===== config.mk =====
export PLATFORM = ihp-sg13g2
export DESIGN_NAME = cpu_run_ctrl
export DESIGN_NICKNAME = d
export VERILOG_FILES = /design/src/rtl/cpu_run_ctrl.sv
export SDC_FILE = /design/constraint.sdc
export NUM_CORES = 1
export LEC_CHECK = 0
export ABC_AREA = 1
export BUFFER_PORTS_ARGS = -buffer_cell sg13g2_buf_2
export CAP_MARGIN = 20
export CELL_PAD_IN_SITES_DETAIL_PLACEMENT = 0
export CELL_PAD_IN_SITES_GLOBAL_PLACEMENT = 1
export CORE_MARGIN = 20
export CORE_UTILIZATION = 32
export CTS_CLUSTER_DIAMETER = 80
export DETAILED_ROUTE_END_ITERATION = 8
export PLACE_DENSITY_LB_ADDON = 0.1
export REMOVE_ABC_BUFFERS = 1
export SYNTH_ARGS = -nofsm -noshare
export SYNTH_HDL_FRONTEND = slang
export SYNTH_SLANG_ARGS = --single-unit

===== constraint.sdc =====
create_clock -name clk -period 2.4 [get_ports clk]
set_input_delay 0 -clock clk [delete_from_list [all_inputs] [get_ports clk]]
set_output_delay 0 -clock clk [all_outputs]
set_load 0.05 [all_outputs]

===== src/rtl/cpu_run_ctrl.sv =====
// ---------------------------------------------------------------------------
// cpu_run_ctrl
// Run-control sequencer between the DE2 pushbuttons/switches and the
// pipelined CPU core. It debounces the keys, produces the core reset pulse
// and gates core progress through a global enable. It supports free run,
// halt, single step and one PC breakpoint.
//
// Ports
//   clk         system clock (CLOCK_50 domain)
//   res_n       asynchronous active-low reset
//   key_rst_n   raw pushbutton, active-low: restart the CPU
//   key_run_n   raw pushbutton, active-low: toggle run/halt
//   key_step_n  raw pushbutton, active-low: single step from halt
//   bp_en       breakpoint enable switch
//   bp_addr     breakpoint PC
//   pc_f        current fetch PC from the core
//   cpu_res     active-high reset to the core
//   cpu_en      core advance enable (0 = whole pipeline holds)
//   state       00 RESET, 01 HALT, 10 RUN, 11 STEP
//   bp_hit      sticky: the last halt was caused by the breakpoint
//   run_cycles  number of cycles the core was enabled (wraps)
// ---------------------------------------------------------------------------
module cpu_run_ctrl #(
  parameter logic [15:0] DEB_CYCLES = 16'd50000,
  parameter int          RST_CYCLES = 8,
  parameter int          PC_W       = 32,
  parameter logic        AUTO_RUN   = 1'b0
) (
  input  logic            clk,
  input  logic            res_n,
  input  logic            key_rst_n,
  input  logic            key_run_n,
  input  logic            key_step_n,
  input  logic            bp_en,
  input  logic [PC_W-1:0] bp_addr,
  input  logic [PC_W-1:0] pc_f,
  output logic            cpu_res,
  output logic            cpu_en,
  output logic [1:0]      state,
  output logic            bp_hit,
  output logic [31:0]     run_cycles
);

  typedef enum logic [1:0] {
    ST_RESET = 2'b00,
    ST_HALT  = 2'b01,
    ST_RUN   = 2'b10,
    ST_STEP  = 2'b11
  } state_e;

  localparam logic [15:0] DEB_LAST = DEB_CYCLES - 16'd1;
  localparam logic [7:0]  RST_LAST = 8'(RST_CYCLES - 1);

  // Key index: 0 = reset, 1 = run, 2 = step.
  localparam int K_RST  = 0;
  localparam int K_RUN  = 1;
  localparam int K_STEP = 2;

  logic [2:0]  key_raw;
  logic [2:0]  sync1_q;
  logic [2:0]  sync2_q;
  logic [2:0]  deb_q;
  logic [2:0]  press_q;
  logic [15:0] deb_cnt_q [3];

  state_e      state_q;
  logic [7:0]  rst_cnt_q;
  logic        cpu_res_q;
  logic        bp_hit_q;
  logic        resume_q;
  logic [31:0] run_cycles_q;
  logic [31:0] run_cycles_d;

  logic        bp_match;
  logic        brk;

  assign key_raw = {key_step_n, key_run_n, key_rst_n};

  // Two-flop synchronizer followed by a per-key stability counter. The
  // debounced level only flips after DEB_CYCLES consecutive samples that
  // disagree with it; any agreeing sample restarts the count, so short
  // glitches are swallowed. A press is the registered 1->0 flip.
  always_ff @(posedge clk or negedge res_n) begin
    if (!res_n) begin
      sync1_q <= '1;
      sync2_q <= '1;
      deb_q   <= '1;
      press_q <= '0;
      for (int k = 0; k < 3; k++) begin
        deb_cnt_q[k] <= '0;
      end
    end else begin
      sync1_q <= key_raw;
      sync2_q <= sync1_q;
      for (int k = 0; k < 3; k++) begin
        press_q[k] <= 1'b0;
        if (sync2_q[k] == deb_q[k]) begin
          deb_cnt_q[k] <= '0;
        end else if (deb_cnt_q[k] == DEB_LAST) begin
          deb_q[k]     <= sync2_q[k];
          deb_cnt_q[k] <= '0;
          press_q[k]   <= ~sync2_q[k];
        end else begin
          deb_cnt_q[k] <= deb_cnt_q[k] + 16'd1;
        end
      end
    end
  end

  // The breakpoint compare is combinational so the core is stopped in the
  // very cycle the fetch PC matches. resume_q masks it for the first RUN
  // cycle after a resume, otherwise resuming at the breakpoint PC would
  // re-trap forever.
  assign bp_match = bp_en && (pc_f == bp_addr);
  assign brk      = (state_q == ST_RUN) && bp_match && !resume_q;
  assign cpu_en   = (state_q == ST_STEP) || ((state_q == ST_RUN) && !brk);

  always_ff @(posedge clk or negedge res_n) begin
    if (!res_n) begin
      state_q   <= ST_RESET;
      rst_cnt_q <= '0;
      cpu_res_q <= 1'b1;
      bp_hit_q  <= 1'b0;
      resume_q  <= 1'b0;
    end else begin
      resume_q <= 1'b0;
      // A reset press overrides every other event, in every state.
      if (press_q[K_RST]) begin
        state_q   <= ST_RESET;
        rst_cnt_q <= '0;
        cpu_res_q <= 1'b1;
        bp_hit_q  <= 1'b0;
      end else begin
        case (state_q)
          ST_RESET: begin
            if (rst_cnt_q == RST_LAST) begin
              state_q   <= AUTO_RUN ? ST_RUN : ST_HALT;
              rst_cnt_q <= '0;
              cpu_res_q <= 1'b0;
            end else begin
              rst_cnt_q <= rst_cnt_q + 8'd1;
            end
          end
          ST_HALT: begin
            // Run wins over step when both arrive together.
            if (press_q[K_RUN]) begin
              state_q  <= ST_RUN;
              bp_hit_q <= 1'b0;
              resume_q <= 1'b1;
            end else if (press_q[K_STEP]) begin
              state_q <= ST_STEP;
            end
          end
          ST_STEP: begin
            state_q <= ST_HALT;
          end
          ST_RUN: begin
            // Breakpoint takes precedence over a simultaneous run press.
            if (brk) begin
              state_q  <= ST_HALT;
              bp_hit_q <= 1'b1;
            end else if (press_q[K_RUN]) begin
              state_q <= ST_HALT;
            end
          end
        endcase
      end
    end
  end

  // Only res_n clears the counter, so it accumulates across CPU restarts.
  always_comb begin
    run_cycles_d = run_cycles_q;
    if (cpu_en && !cpu_res_q) begin
      run_cycles_d = run_cycles_q + 32'd1;
    end
  end

  always_ff @(posedge clk or negedge res_n) begin
    if (!res_n) begin
      run_cycles_q <= '0;
    end else begin
      run_cycles_q <= run_cycles_d;
    end
  end

  assign state      = state_q;
  assign cpu_res    = cpu_res_q;
  assign bp_hit     = bp_hit_q;
  assign run_cycles = run_cycles_q;

endmodule


# [Yosys cells after proc, flatten, opt, wreduce, memory -nomap -nowiden]
# Index checks and enable logic that the tools add are counted.
# Widths: inputs -> output; s select.
[totals] out_inout_bits=37 wordCells=93 register_bits=105
[classes] bitwise=6 eq_ne=16 n_addsub=5 muxes=32 n_reduce_logical=19
[op_table] op="$mux 16" count=6
[op_table] op="$add 16x1->16 const B" count=3
[op_table] op="$eq 16x16->1 const B" count=3
[op_table] op="$add 32x1->32 const B" count=1
[op_table] op="$eq 32x32->1" count=1
[op_table] op="$mux 8" count=3
[op_table] op="$mux 1" count=15
[op_table] op="$mux 2" count=6
[op_table] op="$ne 3x3->1 const B" count=3
[op_table] op="$add 8x1->8 const B" count=1
[op_table] op="$eq 8x3->1 const B" count=1
[op_table] op="$ne 4x4->1 const B" count=2
[op_table] op="$pmux 2 s4" count=1
[op_table] op="$reduce_and 2->1" count=4
[op_table] op="$not 1->1" count=6
[op_table] op="$reduce_and 3->1" count=2
[op_table] op="$logic_and 1x1->1" count=5
[op_table] op="$eq 2x2->1 const B" count=2
[op_table] op="$reduce_bool 2->1" count=2
[op_table] op="$eq 1x1->1" count=3
[op_table] op="$logic_not 1->1" count=3
[op_table] op="$reduce_bool 3->1" count=1
[op_table] op="$eq 2x1->1 const B" count=1
[op_table] op="$logic_not 2->1" count=1
[op_table] op="other kinds (2)" count=2

# [Longest topological paths before layout]
# Gate-level depths: netlist (run 1).
[logic_depth] word_depth=8 ltp_mapped=24 mapped_depth_nobuf=24

# [Worst setup path before layout (run 1)]
# OpenSTA, ideal clock, no wires.
[synth_timing] path_type="register to register" start="reg state_q[0], in the netlist state[0]" end="reg run_cycles_q[31], in the netlist run_cycles[31]" setup_time_ns=0.129 arrival_ns=1.892 path_buffers=1 path_stages_with_launch=16 slack_ns=0.379 cell_sequence="dfrbpq_1 nor2_1 inv_1 nor4_1 nand3_1 nor2_1 a21oi_1 nand2_1 buf_4 nor3_1 nand2_1 nor2b_1 nand2_1 nor2b_1 nand2_1 xnor2_1"
[synth_between] elab_chain_len=7
[synth_lines] item="start: declaration" line="66" rtl="state_e state_q;"
[synth_lines] item="start signal: assignment" line="137" rtl="state_q <= AUTO_RUN ? ST_RUN : ST_HALT;"
[synth_lines] item="$eq 2x2->1" line="115, 116"
[synth_lines] item="$logic_and 1x1->1 (2 in a row)" line="115" rtl="assign brk = (state_q == ST_RUN) && bp_match && !resume_q;"
[synth_lines] item="$logic_not 1->1" line="116" rtl="assign cpu_en = (state_q == ST_STEP) || ((state_q == ST_RUN) && !brk);"
[synth_lines] item="$logic_and 1x1->1" line="116"
[synth_lines] item="$logic_or 1x1->1 *" line="116"
[synth_lines] item="via cpu_en" line="38" rtl="output logic cpu_en,"
[synth_lines] item="$logic_and 1x1->1 *" line="174" rtl="if (cpu_en && !cpu_res_q) begin"
[synth_lines] item="end signal: assignment" line="183" rtl="run_cycles_q <= run_cycles_d;"
[synth_lines] item="end: declaration" line="71" rtl="logic [31:0] run_cycles_q;"
# The timed path passes the listed nets; every way through them passes the cells marked *.
# A chain may end at the register's enable or synchronous reset.

# [Worst setup path after layout (run 1)]
[layout_timing] start="reg run_cycles_q[0], in the netlist run_cycles[0]" end="reg run_cycles_q[25], in the netlist run_cycles[25]"
[layout_between] elab_chain_len=1
[layout_lines] item="$add 32x1->32" line="175" rtl="run_cycles_d = run_cycles_q + 32'd1;"
# Every way passes these cells.

==> results.cfg, run 1 <==
[sta]
slew_headroom = 0.900
slew_viol_final = 0
fin_hold_ws_ps = 57.2
max_freq_mhz = 501
setup_violations = 0
tns_ps = 0
finalClockSkew_ps = 13.8
drv_fanout = 1
setup_slack_ps = 403
hold_violations = 0
period_share = 0.832
min_period_ps = 2000
rsz0062_at_grt = no
worst_slew_pin_slew_ps = 251

[cells_and_area]
layout-drive-gt1-share = 0.197
fin_util = 0.396
syn_to_final_growth_pct = 20.9
nets = 785
antenna_cells = 0

[global_routing]
grt_remaining_overflow = 0
grt.metal4_usage = 0
grtUsageTotal = 0.0518
use_metal3 = 0.0967
busiest_layer = Metal2
grt_antenna_before_repair = 0
grt_max_degree = 17
grtUsagemetal2 = 0.112
grt_pass1_vias = 4279
grt_pass1_wl_mm = 26.5

[worst_setup_path]
crit_path_end_kind = flip-flop
path_cells = nand3_1 -> nor3_2 -> nand4_1 -> nor3_2 -> nand4_1 -> nor3_2 -> nand4_1 -> nor3_2 -> nand3_1 -> nand2_1 -> nand2_1 -> nand2_2 -> nand2_2
critPathRequiredTime_ps = 2590
cp_slowest_cell = nand4_1
slowest_delay_ps = 250
path_common_cell = nor3_2
cp.arrival_ps = 2190
worstSetupPathType = reg -> reg
startpoint_type = flip-flop
crit_fanout = 5

[floorplanning]
die-area_um2 = 44000
die_h_um = 210
ios = 107
dieWidth_um = 210
start_util = 0.327
rows = 44
n_tap_cell = 0
core-area_um2 = 28200

[routing]
wl_metal2_mm = 7.95
ant_nets = 0
routed_wl_mm = 16.6
wl_metal3_mm = 8.62
drt_iter0_drc = 119
avgViaCountPerCell = 5.55
wl_per_cell_um = 23.1
vias = 3999
drc_errors = 0
metal4_length_um = 43
drt-pass1-iter-count = 4

[cts]
htreeDepth = 4
insertion_delay_ps = 300
cts_tree = done
cts_buffers = 17
cts_root_buffer = buf_8
cts_buffer_depth = 2
cts_setup_buffers = 0
cts.sinks = 105
path_clk_slew_ps = 30
cts_resized = 0

[placement]
hpwl_mm = 13.3
place.port_buffers = 106
routabilityCongestion = 0.631
place_ws_ps = 387

[logic_synthesis]
syn_inst = 566
synth-xor-area-share = 0.0865
synth_mux_area_frac = 0
synth_comb_area_leader = simple AND/OR/NAND/NOR gates
ys_types = 27
postSynthAreaPerCell_um2 = 16.3
seq_area_frac_synth = 0.558
synth_compound_area_frac = 0.0232
syn-cell-area_um2 = 9230
synth-simple-area-share = 0.281
synth_area_leaders = dfrbpq_1 (56%), nor2_1 (6.3%), nor3_1 (6.0%), nand2_1 (5.4%), xnor2_1 (5.0%)
synth_top_area_cell = dfrbpq_1
synth_top_cell_area_share = 0.558
synth-warning-count = 1
ys_ff_latch = 105

[status]
violations = fanout limit
status = finished, violations left

[run]
maxCapViolations = 0

[pwr]
peakVddDrop_mv = 2.98
power_density_nw_per_um2 = 359
total_leakage_power_nw = 1120

[min_path]
worstHoldPathType = in -> reg
sequential cells by signal, summed over array words and instances, names as in the netlist, 2 cells and up:
| register | cells |
|---|---|
| state | 2 |
| sync1_q | 3 |
| rst_cnt_q | 8 |
| deb_q | 3 |
| run_cycles | 32 |
| sync2_q | 3 |
| deb_cnt_q | 48 |
| press_q | 3 |
final timing paths:
| kind | start | to | slack [ps] | depth (start not counted) |
|---|---|---|---|---|
| max | run_cycles[0]$_DFFE_PN0P_ | run_cycles[25]$_DFFE_PN0P_ | 400 | 13 |
| min | bp_addr[15] | bp_hit$_DFFE_PN0P_ | 60 | 6 |
| max reg2reg | run_cycles[0]$_DFFE_PN0P_ | run_cycles[25]$_DFFE_PN0P_ | 400 | 13 |
| min reg2reg | sync1_q[2]$_DFF_PN1_ | sync2_q[2]$_DFF_PN1_ | 190 | 0 |
| max in group asynchronous | res_n | deb_cnt_q[16]$_DFF_PN0_ | 1350 | 5 |
| min in group asynchronous | res_n | deb_cnt_q[39]$_DFF_PN0_ | 290 | 2 |
Yosys cell counts:
cell type and instances:
a21o_1 1, a21oi_1 9, a22oi_1 1, and2_1 1
and3_1 2, buf_1 2, buf_4 2, buf_8 1
dfrbpq_1 105, inv_1 74, inv_2 1, nand2_1 69
nand2_2 8, nand2b_1 7, nand3_1 20, nand4_1 10
nor2_1 80, nor2_2 3, nor2b_1 22, nor2b_2 2
nor3_1 61, nor3_2 4, nor4_1 12, o21ai_1 12
or4_1 2, xnor2_1 32, xor2_1 23
per-layer routing:
| layer | up-vias | share of wire |
|---|---|---|
| Metal2 | 1778 | 0.48 |
| Metal5 | - | 0 |
| Metal1 | 2205 | - |
| Metal3 | 16 | 0.52 |
| Metal4 | 0 | 0.0026 |
through the flow:
| stage | instances | area, um2 | total power [W] |
|---|---|---|---|
| floorplan | 561 | 9160 | 0.00243 |
| global placement | 692 | 10300 | 0.00251 |
| detailed placement | 692 | 10300 | 0.00251 |
| CTS | 720 | 11200 | 0.00405 |
| global route | 720 | 11200 | 0.00412 |
| finish | 720 | 11200 | 0.00401 |
layout by cell type, fill, tap and decap left out, drive strengths merged:
cell type,count
buf,148
dfrbpq,105
nor2,83
inv,82
nand2,77
nor3,65
xnor2,32
nor2b,24
xor2,23
nand3,20
nor4,12
o21ai,12
nand4,10
a21oi,9
nand2b,7
dlygate4sd3,4
and3,2
or4,2
and2,1
a22oi,1
a21o,1
layout make-up:
cell class / count / area (um2)
clock inverters: 7 / 38.1
multi-input cells: 381 / 3610
repair buffers: 135 / 1210
fillers: 1750 / 17000
flip-flops and latches: 105 / 5140
inverters: 75 / 410
clock buffers: 17 / 749
power by group:
group / switching (W) / internal (W)
clock network: 0.000510 / 0.00101
registers: 0.00000457 / 0.00236
logic: 0.0000615 / 0.0000632
total: 0.000576 / 0.00343
critical path, delay by kind of cell (launching register included):
family,cells,cell delay (ps)
simple gates,13,1670
flops,1,220
cell families after synthesis:
| family | count (synthesis) |
|---|---|
| flops | 105 |
| compound gates | 23 |
| xor+xnor | 55 |
| simple gates | 303 |
| buf+inv | 80 |
timing repair:
action                     4_1_cts  5_1_grt
hold buffers                     4        0
hold endpoints to repair         5        0
setup endpoints to repair        0        0
Power figures use the tool's default switching activity.
==> inputs of run 2 (changes only) <==
- ABC_AREA: 1 -> 0
- clock period: 2.4 -> 1.85 ns (I/O delays scaled with it)
==> run 2 against run 1 <==
The flow still finishes with violations (fanout limit). Routed wire length increased by 3.2%. Worst hold slack improved by 88 ps. Critical path depth decreased by 5. Cell count decreased by 7.2%. Power increased by 30%. Die area increased by 3.5%. Worst setup slack got worse by 18 ps. Largest power group unchanged. Highest routed layer unchanged.
==> results.cfg, run 2 <==
[sta]
rsz0062_at_grt = no
slew_headroom = 0.870
min_period_ps = 1460
hold_violations = 0
slew_viol_final = 0
worst_slew_pin_slew_ps = 327
drv_fanout = 1
setup_violations = 0
fin_hold_ws_ps = 145
max_freq_mhz = 683
period_share = 0.792
finalClockSkew_ps = 3.13

[global_routing]
grt_remaining_overflow = 0
grt_pass1_wl_mm = 27.0
grt_pass1_vias = 4118
grtUsageTotal = 0.0517
grt_max_degree = 17
grt_antenna_before_repair = 0

[pwr]
peakVddDrop_mv = 14.8
total_power_w = 0.00520
power_density_nw_per_um2 = 455
total_leakage_power_nw = 1190

[logic_synthesis]
synth_area_leaders = dfrbpq_1 (53%), xnor2_1 (13%), xor2_1 (5.1%), nor2_1 (4.9%), nand4_1 (4.6%)
synth_comb_area_leader = simple AND/OR/NAND/NOR gates
synth_mux_area_frac = 0
synth_top_area_cell = dfrbpq_1
syn-cell-area_um2 = 9620
synth-warning-count = 1
synth_top_cell_area_share = 0.535
synth-xor-area-share = 0.180
yosys-top-cells-count = dfrbpq_1 (105), xnor2_1 (85), nor2_1 (65), nand4_1 (41), xor2_1 (34)
postSynthAreaPerCell_um2 = 18.6
syn_inst = 517
synth_most_common_cell = dfrbpq_1
synth_compound_area_frac = 0.00905
synth-simple-area-share = 0.235
synthFlopType = dfrbpq_1
seq_area_frac_synth = 0.535
ys_ff_latch = 105
ys_types = 28

[routing]
vias = 3791
drc_errors = 0
drt_iter0_drc = 147
ant_nets = 0
avgViaCountPerCell = 5.68
routed_wl_mm = 17.1
drt-pass1-iter-count = 4
wl_per_cell_um = 25.7

[cts]
insertion_delay_ps = 300
cts_tree = done
cts_resized = 0
cts_buffer_depth = 2
path_clk_slew_ps = 30
htreeDepth = 4
cts_buffers = 17
cts.sinks = 105
cts_root_buffer = buf_8

[cells_and_area]
largest_register = deb_cnt_q
antenna_cells = 0
final_cell_mix = buf_2 (110), dfrbpq_1 (105), xnor2_1 (85)
final_common_cell = buf_2
nets = 733
layout-drive-gt1-share = 0.202
syn_to_final_growth_pct = 18.9
largest_register_ffs = 48
final_cells = 668
fill_cells = 1803

[placement]
hpwl_mm = 13.7
dp_cells = 640
routabilityCongestion = 0.571
place.port_buffers = 106

[floorplanning]
die_h_um = 213
dieWidth_um = 213
start_util = 0.327
die-area_um2 = 45500
n_tap_cell = 0
ios = 107
rows = 45
core-area_um2 = 29400

[worst_setup_path]
worstSetupPathType = reg -> reg
crit_fanout = 8
critPathRequiredTime_ps = 2030
crit_path_end_kind = flip-flop
startpoint_type = flip-flop
cp.arrival_ps = 1640

[run]
maxCapViolations = 0

[status]
status = finished, violations left
violations = fanout limit

[min_path]
worstHoldPathType = in -> reg
-- run 2: cell types whose count changed in the layout (fill, tap and decap cells not counted), moves of 11 or more --
cell     delta
and2_1     +18
and4_1     +16
buf_1      +12
inv_1      -57
nand2_1    -45
nand3_1    +13
nand4_1    +31
nor2_1     -15
nor2b_1    -20
nor3_1     -55
xnor2_1    +53
xor2_1     +11
-- run 2: layout make-up --
class                   count  area (um2)  share of cell area
flip-flops and latches    105        5140               0.450
multi-input cells         371        4080               0.356
repair buffers            151        1340               0.117
clock buffers              17         749              0.0655
inverters                  17        92.5             0.00809
clock inverters             7        38.1             0.00333
-- run 2: per-layer routing --
metal / share of wire / up-vias / routed length [um] / global-route usage
Metal1: - / 2115 / - / -
Metal2: 0.49 / 1669 / 8400 / 0.117
Metal4: 0.0047 / 0 / 81 / 0
Metal3: 0.51 / 7 / 8670 / 0.0924
Metal5: 0 / - / 0 / 0
-- run 2: power by group --
group          switching [W]  internal (W)
registers          0.0000112       0.00306
clock network       0.000662       0.00131
logic              0.0000776     0.0000830
-- run 2: kinds of logic (layout without fill, tap and decap cells) --
family / Yosys count / count (layout)
simple gates: 243 / 243
xor+xnor: 119 / 119
flops: 105 / 105
buf+inv: 41 / 192
compound gates: 9 / 9
-- run 2: per-stage QoR --
step / utilization / setup WS, ps / instance area [um2] / TNS [ps]
after floorplan: - / -515 / 9320 / -9690
after global placement: 0.360 / 405 / 10600 / 0
after detailed placement: 0.360 / 387 / 10600 / 0
after CTS: 0.389 / 378 / 11400 / 0
after global routing: 0.389 / 278 / 11400 / 0
final: 0.389 / 385 / 11400 / 0
-- run 2: what timing repair did --
item	CTS	global route
setup endpoints to repair	0	0
hold endpoints to repair	4	0
setup buffers	0	0
hold buffers	4	0
-- run 2: final timing paths --
kind	start	end	slack (ps)	cells after the start
max reg2reg	run_cycles[0]$_DFFE_PN0P_	run_cycles[10]$_DFFE_PN0P_	390	8
min reg2reg	sync1_q[0]$_DFF_PN1_	sync2_q[0]$_DFF_PN1_	190	0
min in group asynchronous	res_n	deb_cnt_q[44]$_DFF_PN0_	260	2
min	bp_addr[4]	bp_hit$_DFFE_PN0P_	150	6
max in group asynchronous	res_n	deb_cnt_q[12]$_DFF_PN0_	960	5
max	run_cycles[0]$_DFFE_PN0P_	run_cycles[10]$_DFFE_PN0P_	390	8
-- run 2: critical path: stages, from the launching register on --
cell      delay, ps
dfrbpq_1        210
and4_1          190
and2_1          120
and2_1          160
buf_2           160
buf_1           170
nand4_1         130
nand2b_1        110
xnor2_1          90
==> inputs of run 3 (changes only) <==
- clock period: 1.85 -> 1.25 ns (I/O delays scaled with it)
==> run 3 against run 2 <==
The run ends with fanout limit, setup timing unresolved. Worst setup slack worse by 430 ps. Die area stayed put. Fmax up 13%. Global-route usage increased by 0.23 points. Sequential cell count unchanged. Cell count grew 9.9%. Critical endpoint is now run_cycles[28]$_DFFE_PN0P_.
==> results.cfg, run 3 (synthesis results as in run 2) <==
[cells_and_area]
fill_cells = 1801
largest_register_ffs = 48
final_cells = 734
largest_register = deb_cnt_q
syn_to_final_growth_pct = 28.2
final_common_cell = buf_2
final_cell_mix = buf_2 (113), dfrbpq_1 (104), buf_1 (87)
antenna_cells = 0
nets = 799
layout-drive-gt1-share = 0.219

[sta]
slew_headroom = 0.890
setup_violations = 4
worst_slew_pin_slew_ps = 276
fin_hold_ws_ps = 170
period_share = 1.04
max_freq_mhz = 771
hold_violations = 0
drv_fanout = 1
slew_viol_final = 0
min_period_ps = 1300
rsz0062_at_grt = yes
finalClockSkew_ps = 3.86
setup_slack_ps = -47.4

[worst_setup_path]
cp.arrival_ps = 1480
worstSetupPathType = reg -> reg
path_cells = and4_2 -> nand4_1 -> nor4_2 -> buf_2 -> and2_1 -> nand4_1 -> xnor2_1
slowest_delay_ps = 210
cp_slowest_cell = and4_2
crit_fanout = 4
cp_top_family = simple AND/OR/NAND/NOR gates
rr_worst_depth = 7
crit_path_end_kind = flip-flop
startpoint_type = flip-flop
crit_cells = 7
rrSetupSlack_ps = -50
critPathRequiredTime_ps = 1430
path_common_cell = nand4_1
path_buf_inv = 1

[run]
maxCapViolations = 0

[global_routing]
grt_pass1_wl_mm = 28.5
use_metal3 = 0.0949
grtUsageTotal = 0.0540
busiest_layer = Metal2
grt_pass1_vias = 4441
grtUsagemetal2 = 0.124
grt_antenna_before_repair = 0
grt.metal4_usage = 0
grt_remaining_overflow = 0
grt_max_degree = 17

[floorplanning]
n_tap_cell = 0
rows = 45
ios = 107
start_util = 0.327
core-area_um2 = 29400
dieWidth_um = 213
die_h_um = 213
die-area_um2 = 45500

[routing]
wl_per_cell_um = 24.4
vias = 4102
ant_nets = 0
drc_errors = 0
drt_iter0_drc = 151
avgViaCountPerCell = 5.59
routed_wl_mm = 17.9
drt-pass1-iter-count = 4

[placement]
dp_cells = 692
place.port_buffers = 106
hpwl_mm = 14.3
routabilityCongestion = 0.567

[pwr]
peakVddDrop_mv = 12.0
power_density_nw_per_um2 = 624
total_power_w = 0.00770
total_leakage_power_nw = 1140

[status]
violations = fanout limit, setup timing
status = finished, violations left

[cts]
htreeDepth = 4
cts.sinks = 105
cts_buffers = 17
cts_root_buffer = buf_8
cts_buffer_depth = 2
cts_tree = done
path_clk_slew_ps = 30
insertion_delay_ps = 300

[min_path]
holdPathStages = 3
worstHoldPathType = in -> reg
## run 3: changes by cell type in the layout (fill, tap and decap cells not counted), sizes merged
cell / delta
buf: +66
## run 3: through the flow
| step | TNS [ps] | instance area, um2 | setup WS (ps) | utilization |
|---|---|---|---|---|
| after floorplan | -31780 | 9320 | -1110 | - |
| after global placement | -30.8 | 11000 | -30.8 | 0.375 |
| after detailed placement | -109 | 11000 | -71.1 | 0.375 |
| after CTS | -400 | 12000 | -59.3 | 0.408 |
| after global routing | -1810 | 12300 | -151 | 0.420 |
| final | -152 | 12300 | -47.4 | 0.420 |
## run 3: final timing paths
kind	from	end
max reg2reg	run_cycles[7]$_DFFE_PN0P_	run_cycles[28]$_DFFE_PN0P_
min	key_rst_n	sync1_q[0]$_DFF_PN1_
min in group asynchronous	res_n	run_cycles[30]$_DFFE_PN0P_
max in group asynchronous	res_n	deb_cnt_q[24]$_DFF_PN0_
max	run_cycles[7]$_DFFE_PN0P_	run_cycles[28]$_DFFE_PN0P_
min reg2reg	sync1_q[0]$_DFF_PN1_	sync2_q[0]$_DFF_PN1_
## run 3: power breakdown
part           switching, W  internal (W)
clock              0.000964       0.00193
sequential       0.00000921       0.00453
combinational      0.000126      0.000131
total               0.00110       0.00660
## run 3: timing repair
action,4_1_cts,5_1_grt
setup buffers,3,13
hold buffers,4,0
resized for setup,13,23
endpoints found under the hold margin,4,0
pin swaps,8,14
setup endpoints to repair,8,54
## run 3: area by class of cell
type / count / area [um2] / area share
Inverter: 17 / 92.5 / 0.00750
Clock inverter: 7 / 38.1 / 0.00309
Multi-Input combinational cell: 371 / 4120 / 0.334
Clock buffer: 17 / 749 / 0.0608
Timing Repair Buffer: 217 / 2180 / 0.177
Sequential cell: 105 / 5150 / 0.417
## run 3: worst min-delay path, stage by stage
cell,delay [ps]
dlygate4sd3_1,340
buf_2,70
inv_1,20
## run 3: layer usage
metal   share of wire  wire (um)  up-vias
Metal5              0          0        -
Metal4         0.0023         42        0
Metal3           0.50       8950       13
Metal2           0.50       8900     1825
Metal1              -          -     2264
